### config.mk
export PLATFORM = ihp-sg13g2
export DESIGN_NAME = reorder_buffer
export DESIGN_NICKNAME = d
export VERILOG_FILES = /design/src/rtl/rob_pkg.sv /design/src/rtl/rob_pointer.sv /design/src/rtl/reorder_buffer.sv
export SDC_FILE = /design/constraint.sdc
export NUM_CORES = 1
export LEC_CHECK = 0
export BUFFER_PORTS_ARGS = -buffer_cell sg13g2_buf_2
export CORE_ASPECT_RATIO = 0.75
export CORE_MARGIN = 20
export CORE_UTILIZATION = 55
export DETAILED_ROUTE_END_ITERATION = 8
export HOLD_SLACK_MARGIN = 0.05
export PLACE_DENSITY = 0.79
export SYNTH_ARGS = -nofsm -noshare
export SYNTH_HDL_FRONTEND = slang
export SYNTH_SLANG_ARGS = --single-unit
export TNS_END_PERCENT = 10
### constraint.sdc
create_clock -name clk -period 1.4 [get_ports clk]
set_clock_uncertainty 0.05 [all_clocks]
set_input_delay 0.14 -clock clk [delete_from_list [all_inputs] [get_ports clk]]
set_output_delay 0.14 -clock clk [all_outputs]
set_load 0.005 [all_outputs]
### src/rtl/rob_pkg.sv
`default_nettype none
// ============================================================================
// Module   : rob_pkg
// Brief    : Shared types and constants for the reorder buffer slice.
// Revision : 1.0 - initial release
// ============================================================================
package rob_pkg;

    // Default widths, expressed as MSB positions
    localparam int PKG_WIDTH = 31;
    localparam int PKG_REG   = 4;
    localparam int PKG_ROB   = 2;
    localparam int PKG_INDEX = 7;

    localparam int DEPTH = 2 ** (PKG_ROB + 1);

    // Bit positions inside the 4-bit instruction info field
    localparam int COMMIT_REGW = 3;
    localparam int COMMIT_MEMW = 2;
    localparam int COMMIT_BR   = 1;
    localparam int COMMIT_JALR = 0;

    // One reorder buffer slot
    typedef struct packed {
        logic [3:0]         info;
        logic [PKG_REG:0]   dest;
        logic [PKG_WIDTH:0] result;
        logic [PKG_WIDTH:0] target;
        logic [PKG_WIDTH:0] pc;
        logic [PKG_INDEX:0] phtIdx;
        logic [PKG_WIDTH:0] regStatus;
        logic               ready;
        logic               mispredict;
    } rob_entry_t;

endpackage
`default_nettype wire

### src/rtl/rob_pointer.sv
`default_nettype none
// ============================================================================
// Module   : rob_pointer
// Brief    : Head/tail pointers with an extra wrap bit, occupancy and
//            full/empty flags for the reorder buffer.
// Revision : 1.0 - initial release
// ============================================================================
module rob_pointer #(
    parameter int ROB = 2
) (
    input  logic         clk,
    input  logic         rst,
    input  logic         clear,
    input  logic         inc_tail,
    input  logic         inc_head,
    output logic [ROB:0] head_idx,
    output logic [ROB:0] tail_idx,
    output logic [ROB+1:0] count,
    output logic         full,
    output logic         empty
);

    logic [ROB+1:0] r_head;
    logic [ROB+1:0] r_tail;

    // Advance pointers on allocate/commit; reset and flush both empty the buffer
    always_ff @(posedge clk) begin
        if (rst || clear) begin
            r_head <= '0;
            r_tail <= '0;
        end else begin
            if (inc_head) begin
                r_head <= r_head + 1'b1;
            end
            if (inc_tail) begin
                r_tail <= r_tail + 1'b1;
            end
        end
    end

    assign head_idx = r_head[ROB:0];
    assign tail_idx = r_tail[ROB:0];
    assign count    = r_tail - r_head;
    assign empty    = (r_tail == r_head);
    // Same slot index but different lap means every slot is occupied
    assign full     = (r_tail[ROB:0] == r_head[ROB:0]) && (r_tail[ROB+1] != r_head[ROB+1]);

endmodule
`default_nettype wire

### src/rtl/reorder_buffer.sv
`default_nettype none
// ============================================================================
// Module   : reorder_buffer
// Brief    : Circular in-order reorder buffer. Allocates at tail, captures
//            CDB results out of order, retires in order at head and raises a
//            pipeline flush when a mispredicted branch/JALR retires.
//            Entry field widths come from rob_pkg and must match the
//            parameters below.
// Revision : 1.0 - initial release
// ============================================================================
module reorder_buffer
    import rob_pkg::*;
#(
    parameter int WIDTH = PKG_WIDTH,
    parameter int REG   = PKG_REG,
    parameter int ROB   = PKG_ROB,
    parameter int INDEX = PKG_INDEX
) (
    input  logic             clk,
    input  logic             globalReset,
    input  logic             allocValid,
    input  logic [3:0]       allocInfo,
    input  logic [REG:0]     allocDest,
    input  logic [INDEX:0]   allocPHTIndex,
    input  logic [WIDTH:0]   allocRegStatus,
    input  logic [WIDTH:0]   allocPC,
    input  logic             cdbValid,
    input  logic [ROB:0]     cdbROB,
    input  logic [WIDTH:0]   cdbResult,
    input  logic             cdbMispredict,
    input  logic [WIDTH:0]   cdbTarget,
    output logic [ROB:0]     robAllocation,
    output logic             fullRob,
    output logic             validCommit,
    output logic [ROB:0]     commitROB,
    output logic [REG:0]     destCommit,
    output logic [WIDTH:0]   result,
    output logic [3:0]       commitInfo,
    output logic [WIDTH:0]   statusSnap,
    output logic [INDEX:0]   PHTIndex,
    output logic [WIDTH:0]   redirectPC,
    output logic [1:0]       controlFlow
);

    localparam int NUM_ENTRIES = 2 ** (ROB + 1);

    rob_entry_t     r_entries [NUM_ENTRIES];

    logic           r_valid_commit;
    logic [ROB:0]   r_commit_rob;
    logic [REG:0]   r_dest_commit;
    logic [WIDTH:0] r_result;
    logic [3:0]     r_commit_info;
    logic [WIDTH:0] r_status_snap;
    logic [INDEX:0] r_pht_index;
    logic [WIDTH:0] r_redirect_pc;
    logic [1:0]     r_control_flow;

    logic [ROB:0]   w_head_idx;
    logic [ROB:0]   w_tail_idx;
    logic [ROB+1:0] w_count;
    logic           w_full;
    logic           w_empty;
    logic           w_flush;
    logic           w_alloc;
    logic           w_commit;
    logic [ROB:0]   w_cdb_offset;
    logic           w_cdb_hit;

    // A flush is in progress for exactly the cycle controlFlow[0] is high
    assign w_flush      = r_control_flow[0];
    assign w_alloc      = allocValid & ~w_full & ~w_flush;
    assign w_commit     = ~w_empty & r_entries[w_head_idx].ready & ~w_flush;
    // A tag is live only if its distance from head is below the occupancy
    assign w_cdb_offset = cdbROB - w_head_idx;
    assign w_cdb_hit    = cdbValid & ~w_flush & ({1'b0, w_cdb_offset} < w_count);

    rob_pointer #(
        .ROB      (ROB)
    ) u_pointer (
        .clk      (clk),
        .rst      (globalReset),
        .clear    (w_flush),
        .inc_tail (w_alloc),
        .inc_head (w_commit),
        .head_idx (w_head_idx),
        .tail_idx (w_tail_idx),
        .count    (w_count),
        .full     (w_full),
        .empty    (w_empty)
    );

    // Entry storage: allocate at tail, capture CDB writes, drop ready on retire
    always_ff @(posedge clk) begin
        if (globalReset || w_flush) begin
            for (int i = 0; i < NUM_ENTRIES; i++) begin
                r_entries[i].ready      <= 1'b0;
                r_entries[i].mispredict <= 1'b0;
            end
        end else begin
            if (w_alloc) begin
                r_entries[w_tail_idx].info       <= allocInfo;
                r_entries[w_tail_idx].dest       <= allocDest;
                r_entries[w_tail_idx].pc         <= allocPC;
                r_entries[w_tail_idx].phtIdx     <= allocPHTIndex;
                r_entries[w_tail_idx].regStatus  <= allocRegStatus;
                r_entries[w_tail_idx].result     <= '0;
                r_entries[w_tail_idx].target     <= '0;
                r_entries[w_tail_idx].ready      <= 1'b0;
                r_entries[w_tail_idx].mispredict <= 1'b0;
            end
            if (w_cdb_hit) begin
                r_entries[cdbROB].result     <= cdbResult;
                r_entries[cdbROB].target     <= cdbTarget;
                r_entries[cdbROB].mispredict <= cdbMispredict;
                r_entries[cdbROB].ready      <= 1'b1;
            end
            if (w_commit) begin
                r_entries[w_head_idx].ready <= 1'b0;
            end
        end
    end

    // Registered commit bus; payload holds between commits, strobes pulse
    always_ff @(posedge clk) begin
        if (globalReset) begin
            r_valid_commit <= 1'b0;
            r_commit_rob   <= '0;
            r_dest_commit  <= '0;
            r_result       <= '0;
            r_commit_info  <= '0;
            r_status_snap  <= '0;
            r_pht_index    <= '0;
            r_redirect_pc  <= '0;
            r_control_flow <= 2'b00;
        end else begin
            r_valid_commit <= w_commit;
            r_control_flow <= 2'b00;
            if (w_commit) begin
                r_commit_rob   <= w_head_idx;
                r_dest_commit  <= r_entries[w_head_idx].dest;
                r_result       <= r_entries[w_head_idx].result;
                r_commit_info  <= r_entries[w_head_idx].info;
                r_status_snap  <= r_entries[w_head_idx].regStatus;
                r_pht_index    <= r_entries[w_head_idx].phtIdx;
                r_control_flow <= {r_entries[w_head_idx].info[COMMIT_BR] |
                                   r_entries[w_head_idx].info[COMMIT_JALR],
                                   r_entries[w_head_idx].mispredict};
                if (r_entries[w_head_idx].mispredict) begin
                    r_redirect_pc <= r_entries[w_head_idx].target;
                end
            end
        end
    end

    assign robAllocation = w_tail_idx;
    assign fullRob       = w_full;
    assign validCommit   = r_valid_commit;
    assign commitROB     = r_commit_rob;
    assign destCommit    = r_dest_commit;
    assign result        = r_result;
    assign commitInfo    = r_commit_info;
    assign statusSnap    = r_status_snap;
    assign PHTIndex      = r_pht_index;
    assign redirectPC    = r_redirect_pc;
    assign controlFlow   = r_control_flow;

endmodule
`default_nettype wire
==> key figures, run 1 <==
Global routing
  • First-pass GRT wire length: 294 mm
  • Vias in the first global route: 38.8k
  • Antenna violations before repair: 0
  • All-Layer GR Usage: 11.9%
  • Pin count of the biggest net entering global routing: 17
  • Gr ovfl total: 0

Worst setup path
  • Setup crit start kind: register
  • Crit-path max FO: 8
  • Crit path buffers/inverters: 7
  • Worst path max stage delay: 230 ps
  • CP Capture Type: register
  • Crit Path Category: register to register
  • Critical-path cell list: buf_8, and2_1, nor2b_2, or4_1, a22oi_1, buf_4, o21ai_1, buf_4, buf_16, buf_8, buf_16, buf_16, o21ai_1
  • Most used cell, CP: buf_16
  • Slowest library cell on the worst path: or4_1
  • Crit-path leading delay family: buffers and inverters
  • CP Data Arrival Time: 2000 ps
  • Critical path required time: 1610 ps

Clocking
  • Root Driver: buf_16
  • Clock sinks: 1,050
  • H-tree depth: 5
  • Reg clk slew, reported paths: 30 ps
  • Clk buf depth: 4
  • Clk Latency, worst-skew pair: 420 ps
  • TritonCTS buffer count: 181
  • CTS tree: built

Detailed routing
  • Final WL: 208 mm
  • Residual DRC: 0
  • Drt initial violations: 2,404
  • Vias: 38.3k
  • Final ANT Viol Nets: 0
  • Pre-antenna DRT Iters: 5
  • DR vias/cell: 6.03
  • Wire per inst: 32.7 um

Logic synthesis
  • Top-area cell type share of the netlist area: 54.7%
  • Largest area contributor in the netlist: dfrbpq_1
  • Largest cells by area after synthesis: dfrbpq_1, mux4_1, nand2_1
  • Top_reg_cell synth: dfrbpq_1
  • Unique masters post-synth: 34
  • Mapped Area: 94,000 um^2
  • Flops & latches, synth: 1,050
  • Synth Area per Inst: 21.1 um^2
  • Ys Warns: 1
  • Seq/Total Area, Yosys: 54.7%
  • Cells after Synth: 4,453

Timing
  • Hold Vio Cnt, Final: 0
  • Tcrit/Tclk final: 128%
  • RSZ-0062 raised after global routing: yes
  • Post-route setup slack: -390 ps
  • Setup TNS: -267,080 ps
  • Max-fanout violation count: 1
  • Slew headroom: 86.8%
  • Final min period: 1790 ps
  • Max-slew violation count: 0
  • Highest Clock Rate: 0.559 GHz
  • Worst-margin pin slew: 331 ps
  • Setup violations, final: 1,047

Hold path
  • Hold crit path type: input pin to register

Placed design
  • RePlAce Congestion: 0.480
  • Dpl cells: 5,974
  • DPL Wire Length: 140 mm
  • Count of input and output buffers: 243

Pwr
  • Max IR drop VDD: 45.5 mV
  • Pwr Total: 80.4 mW
  • Leak Pwr: 4030 nW
  • Cell Pwr Density: 649 nW/um^2

Cells and area
  • Antenna Cells: 0
  • Sequential cell area: 51,400 um^2
  • Nets@finish: 6,495
  • Commonest non-fill, non-tap cell in the layout: tiehi
  • Non-Filler Instances: 6,345
  • Multi-input logic area: 35,400 um^2
  • Area Growth Syn to Fin: 31.7%
  • Share of cells above drive strength 1: 20.7%
  • Fillers: 6,064
  • Most frequent cells in the layout: tiehi, dfrbpq_1, nand2_1

Die
  • # rows: 93
  • DIE AREA: 206,000 um^2
  • Core box area: 168,000 um^2
  • Die Ht: 398 um
  • I/O Pins: 276
  • Starting Density: 56.0%
  • Die width: 517 um
  • # Taps: 0

Job
  • Max-cap violations: 0

Outcome
  • Failing checks: max-fanout violations, negative setup slack
  • Status: finished with violations
Yosys cell counts, drive strengths merged, types with 3 or more instances:
master  count
nand2    1129
dfrbpq   1050
o21ai     624
buf       490
mux2      395
mux4      230
nor2      157
a21oi     149
nor2b     124
nand3      18
inv        14
nand2b     14
xnor2      10
a22oi       9
nand4       7
and2        6
nor3        6
nor4        6
xor2        5
a221oi      3
and3        3
layer usage:
metal   up-vias  GRT usage [%]  wire length [um]
Metal1    19053              -                 -
Metal2    17894           28.8            109000
Metal3     1296           19.4             89000
Metal4       22          0.256              9040
Metal5        -              0               114
cells by family (layout without fill, tap and decap cells):
| logic type | count (synthesis) | after routing | share of synthesized area (%) |
|---|---|---|---|
| compound gates | 786 | 786 | 7.63 |
| mux | 625 | 625 | 17.0 |
| simple gates | 1472 | 1472 | 12.0 |
| buf+inv | 504 | 1347 | 8.44 |
| xor+xnor | 15 | 15 | 0.232 |
| other cells | 1 | 1050 | 0.00772 |
| flops | 1050 | 1050 | 54.7 |
state kept, by name (all words and copies together) (netlist names), named ones only:
signal and flops:
statusSnap 32, commitROB 3, destCommit 5, u_pointer.r_tail 4, u_pointer.r_head 4, redirectPC 32
controlFlow 2, PHTIndex 8, r_entries 920, validCommit 1, result 32, commitInfo 4
area by class of cell:
type	instances	share of cell area (%)
multi-input cells	2898	28.6
tie cells	1050	6.16
clock buffers	186	6.82
flip-flops and latches	1050	41.6
inverters	14	0.0616
repair buffers	1147	16.8
report_power, final:
part / switching [mW] / total (mW) / internal (mW)
registers: 1.28 / 46.4 / 45.1
clock network: 9.56 / 28.9 / 19.3
logic: 2.21 / 5.06 / 2.85
total: 13.1 / 80.4 / 67.3
per-stage QoR:
stage | cell area (um^2) | hold slack, ps | util (%) | setup WS (ps)
2_1_floorplan | 102000 | 222 | - | -93.6
3_3_place_gp | 108000 | 230 | 64.4 | -375
3_5_place_dp | 108000 | 235 | 64.4 | -520
4_1_cts | 120000 | 81.4 | 71.6 | -348
5_1_grt | 124000 | 139 | 73.8 | -530
6_report | 124000 | 146 | 73.8 | -390
path summary, 6_finish.rpt:
| kind | startpoint | to | slack (ps) | depth (start not counted) |
|---|---|---|---|---|
| max reg2reg | u_pointer.r_tail[1] | r_entries[2][90] | -390 | 13 |
| min | globalReset | r_entries[2][1] | 150 | 5 |
| min reg2reg | r_entries[7][123] | r_entries[7][123] | 240 | 2 |
| max | u_pointer.r_tail[1] | r_entries[2][90] | -390 | 13 |
tightest hold or removal path, stage by stage:
cell,delay (ps)
buf_2,70
nor2_2,50
buf_1,170
nand3_1,80
a22oi_1,50
repair_timing:
item	in CTS	in global routing
hold endpoints to repair	915	0
setup endpoints to repair	1044	1047
pin swaps	97	81
resized for setup	180	383
hold buffers	116	0
setup buffers	40	31
(Power assumes the default switching activity.)
==> run 2, diff against run 1 <==
Settings changed: SETUP_SLACK_MARGIN set to 0.3.
==> run 2 against run 1 <==
Effect of this change:
- the run still ends with max-fanout violations, negative setup slack unresolved
- setup slack lost 17 ps
- non-clock buffer count grew 3
- routed wire length grew 0.58%
- die area is the same
- utilization grew 0.089 points
- clock power is essentially flat
- largest power group unchanged
- highest routed layer unchanged
==> key figures, run 2 (same netlist as run 1, synthesis figures left out) <==
Pwr
  • Flop pwr share: 57.7%
  • Int Pwr: 67.3 mW
  • Leak Pwr: 4020 nW
  • Max IR drop VDD: 45.3 mV
  • Cell Pwr Density: 649 nW/um^2
  • Share of total power in combinational logic: 6.3%
  • Clock power frac: 36.0%
  • Net Sw Power: 13.1 mW
  • Sw Ratio: 16.3%

Timing
  • Max-slew violation count: 0
  • Final min period: 1810 ps
  • Hold Vio Cnt, Final: 0
  • Slew headroom: 87.3%
  • RSZ-0062 raised after global routing: yes
  • Tcrit/Tclk final: 129%
  • Highest Clock Rate: 0.553 GHz
  • Max-fanout violation count: 1
  • Hold Slack: 90.7 ps
  • Worst-margin pin slew: 318 ps
  • Post-route setup slack: -407 ps
  • Setup violations, final: 1,047

Clocking
  • Reg clk slew, reported paths: 30 ps
  • TritonCTS buffer count: 181
  • Clk Latency, worst-skew pair: 420 ps
  • Cts hold-fix bufs: 115
  • Clk buf depth: 4
  • Clock sinks: 1,050
  • H-tree depth: 5
  • CTS tree: built
  • Root Driver: buf_16

Detailed routing
  • Metal4 routed wirelength: 9.06 mm
  • Final WL: 209 mm
  • Metal3 WL: 89.1 mm
  • Pre-antenna DRT Iters: 5
  • Vias: 38.3k
  • DR vias/cell: 6.04
  • Drt initial violations: 2,486
  • Wire per inst: 32.9 um
  • Metal2 wire length: 110 mm
  • Final ANT Viol Nets: 0
  • Residual DRC: 0

Job
  • Max-cap violations: 0

Global routing
  • Metal2 Usage GRT: 28.8%
  • Grt Metal4 use: 0.256%
  • Vias in the first global route: 38.8k
  • Gr ovfl total: 0
  • Antenna violations before repair: 0
  • Global route hottest layer: Metal2
  • All-Layer GR Usage: 11.9%
  • Pin count of the biggest net entering global routing: 17
  • First-pass GRT wire length: 294 mm
  • GR Layer Usage Metal3: 19.4%

Placed design
  • DPL Wire Length: 140 mm
  • DP Worst Slack: -520 ps
  • Count of input and output buffers: 243
  • RePlAce Congestion: 0.480

Cells and area
  • Share of cells above drive strength 1: 20.7%
  • Sequential cell area: 51,400 um^2
  • Fillers: 6,072
  • Largest register FFs: 920
  • Area Growth Syn to Fin: 31.9%
  • Most frequent cells in the layout: tiehi, dfrbpq_1, nand2_1
  • Nets@finish: 6,498
  • Multi-input logic area: 35,400 um^2
  • Most flops, register: r_entries
  • Commonest non-fill, non-tap cell in the layout: tiehi

Die
  • Core box area: 168,000 um^2
  • # rows: 93
  • # Taps: 0
  • DIE AREA: 206,000 um^2
  • I/O Pins: 276
  • Die width: 517 um
  • Starting Density: 56.0%
  • Die Ht: 398 um

Worst setup path
  • Crit-path max FO: 8
  • CP Data Arrival Time: 2010 ps
  • Worst path max stage delay: 230 ps
  • Critical path required time: 1610 ps
  • Crit path buffers/inverters: 7
  • Crit-path leading delay family: buffers and inverters
  • Critical-path cell list: buf_8, and2_1, nor2b_2, or4_1, a22oi_1, buf_4, o21ai_1, buf_4, buf_16, buf_8, buf_16, buf_1, o21ai_1
  • Crit Path Category: register to register
  • Slowest library cell on the worst path: or4_1
  • Setup crit start kind: register
  • CP Capture Type: register

Hold path
  • Hold crit path type: input pin to register

Outcome
  • Status: finished with violations
  • Failing checks: max-fanout violations, negative setup slack
## run 2: changes by cell type in the layout (fill, tap and decap cells not counted)
cell	before	now
buf_16	342	347
buf_8	270	266
buf_1	191	194
antennanp	0	1
buf_2	364	363
buf_4	50	51
dlygate4sd3_1	116	115
## run 2: final cells by class
class / instances / area share [%]
Antenna cell: 1 / 0.00439
Multi-Input combinational cell: 2898 / 28.6
Timing Repair Buffer: 1150 / 16.9
Clock buffer: 186 / 6.81
Inverter: 14 / 0.0615
Tie cell: 1050 / 6.15
Sequential cell: 1050 / 41.5
## run 2: worst min-delay path, delay by kind of cell
kind                   cells  cell delay, ps
AND/OR/NAND/NOR            2             130
buffers and inverters      2             170
XOR/XNOR                   1              80
## run 2: layer usage
layer	up-vias	part of all wire (%)
Metal1	19060	-
Metal2	17983	53
Metal3	1284	43
Metal4	16	4.3
Metal5	-	0.091
## run 2: power by group through the flow
| stage | combinational, mW | sequential, mW | clock, mW |
|---|---|---|---|
| floorplan | 3.67 | 46.1 | 0 |
| global placement | 4.27 | 46.5 | 0 |
| detailed placement | 4.45 | 46.6 | 0 |
| CTS | 4.81 | 46.3 | 28.8 |
| global route | 5.51 | 46.6 | 30.0 |
| finish | 5.07 | 46.4 | 29.0 |
## run 2: repair_timing
| action | in CTS | in global routing |
|---|---|---|
| resized for setup | 180 | 389 |
| endpoints found under the setup margin | 1054 | 1055 |
| hold endpoints to repair | 915 | 1 |
| pin swaps | 97 | 84 |
| setup buffers | 40 | 33 |
## run 2: final timing paths
path | endpoint | slack [ps] | cells after the start | startpoint
min reg2reg | r_entries[5][136] | 240 | 2 | r_entries[5][136]
max reg2reg | r_entries[2][87] | -410 | 13 | u_pointer.r_tail[1]
min | u_pointer.r_tail[0] | 90 | 5 | allocValid
max | r_entries[2][87] | -410 | 13 | u_pointer.r_tail[1]
## run 2: per-stage QoR
step	utilization, %	power (mW)	cells	area (um^2)	TNS, ps
6_report	73.9	80.4	6349	124000	-266030
5_1_grt	73.9	82.1	6348	124000	-368180
4_1_cts	71.6	79.9	6315	120000	-231820
3_5_place_dp	64.4	51.1	5974	108000	-265070
3_3_place_gp	64.4	50.7	5970	108000	-195380
2_1_floorplan	-	49.8	5502	102000	-58320
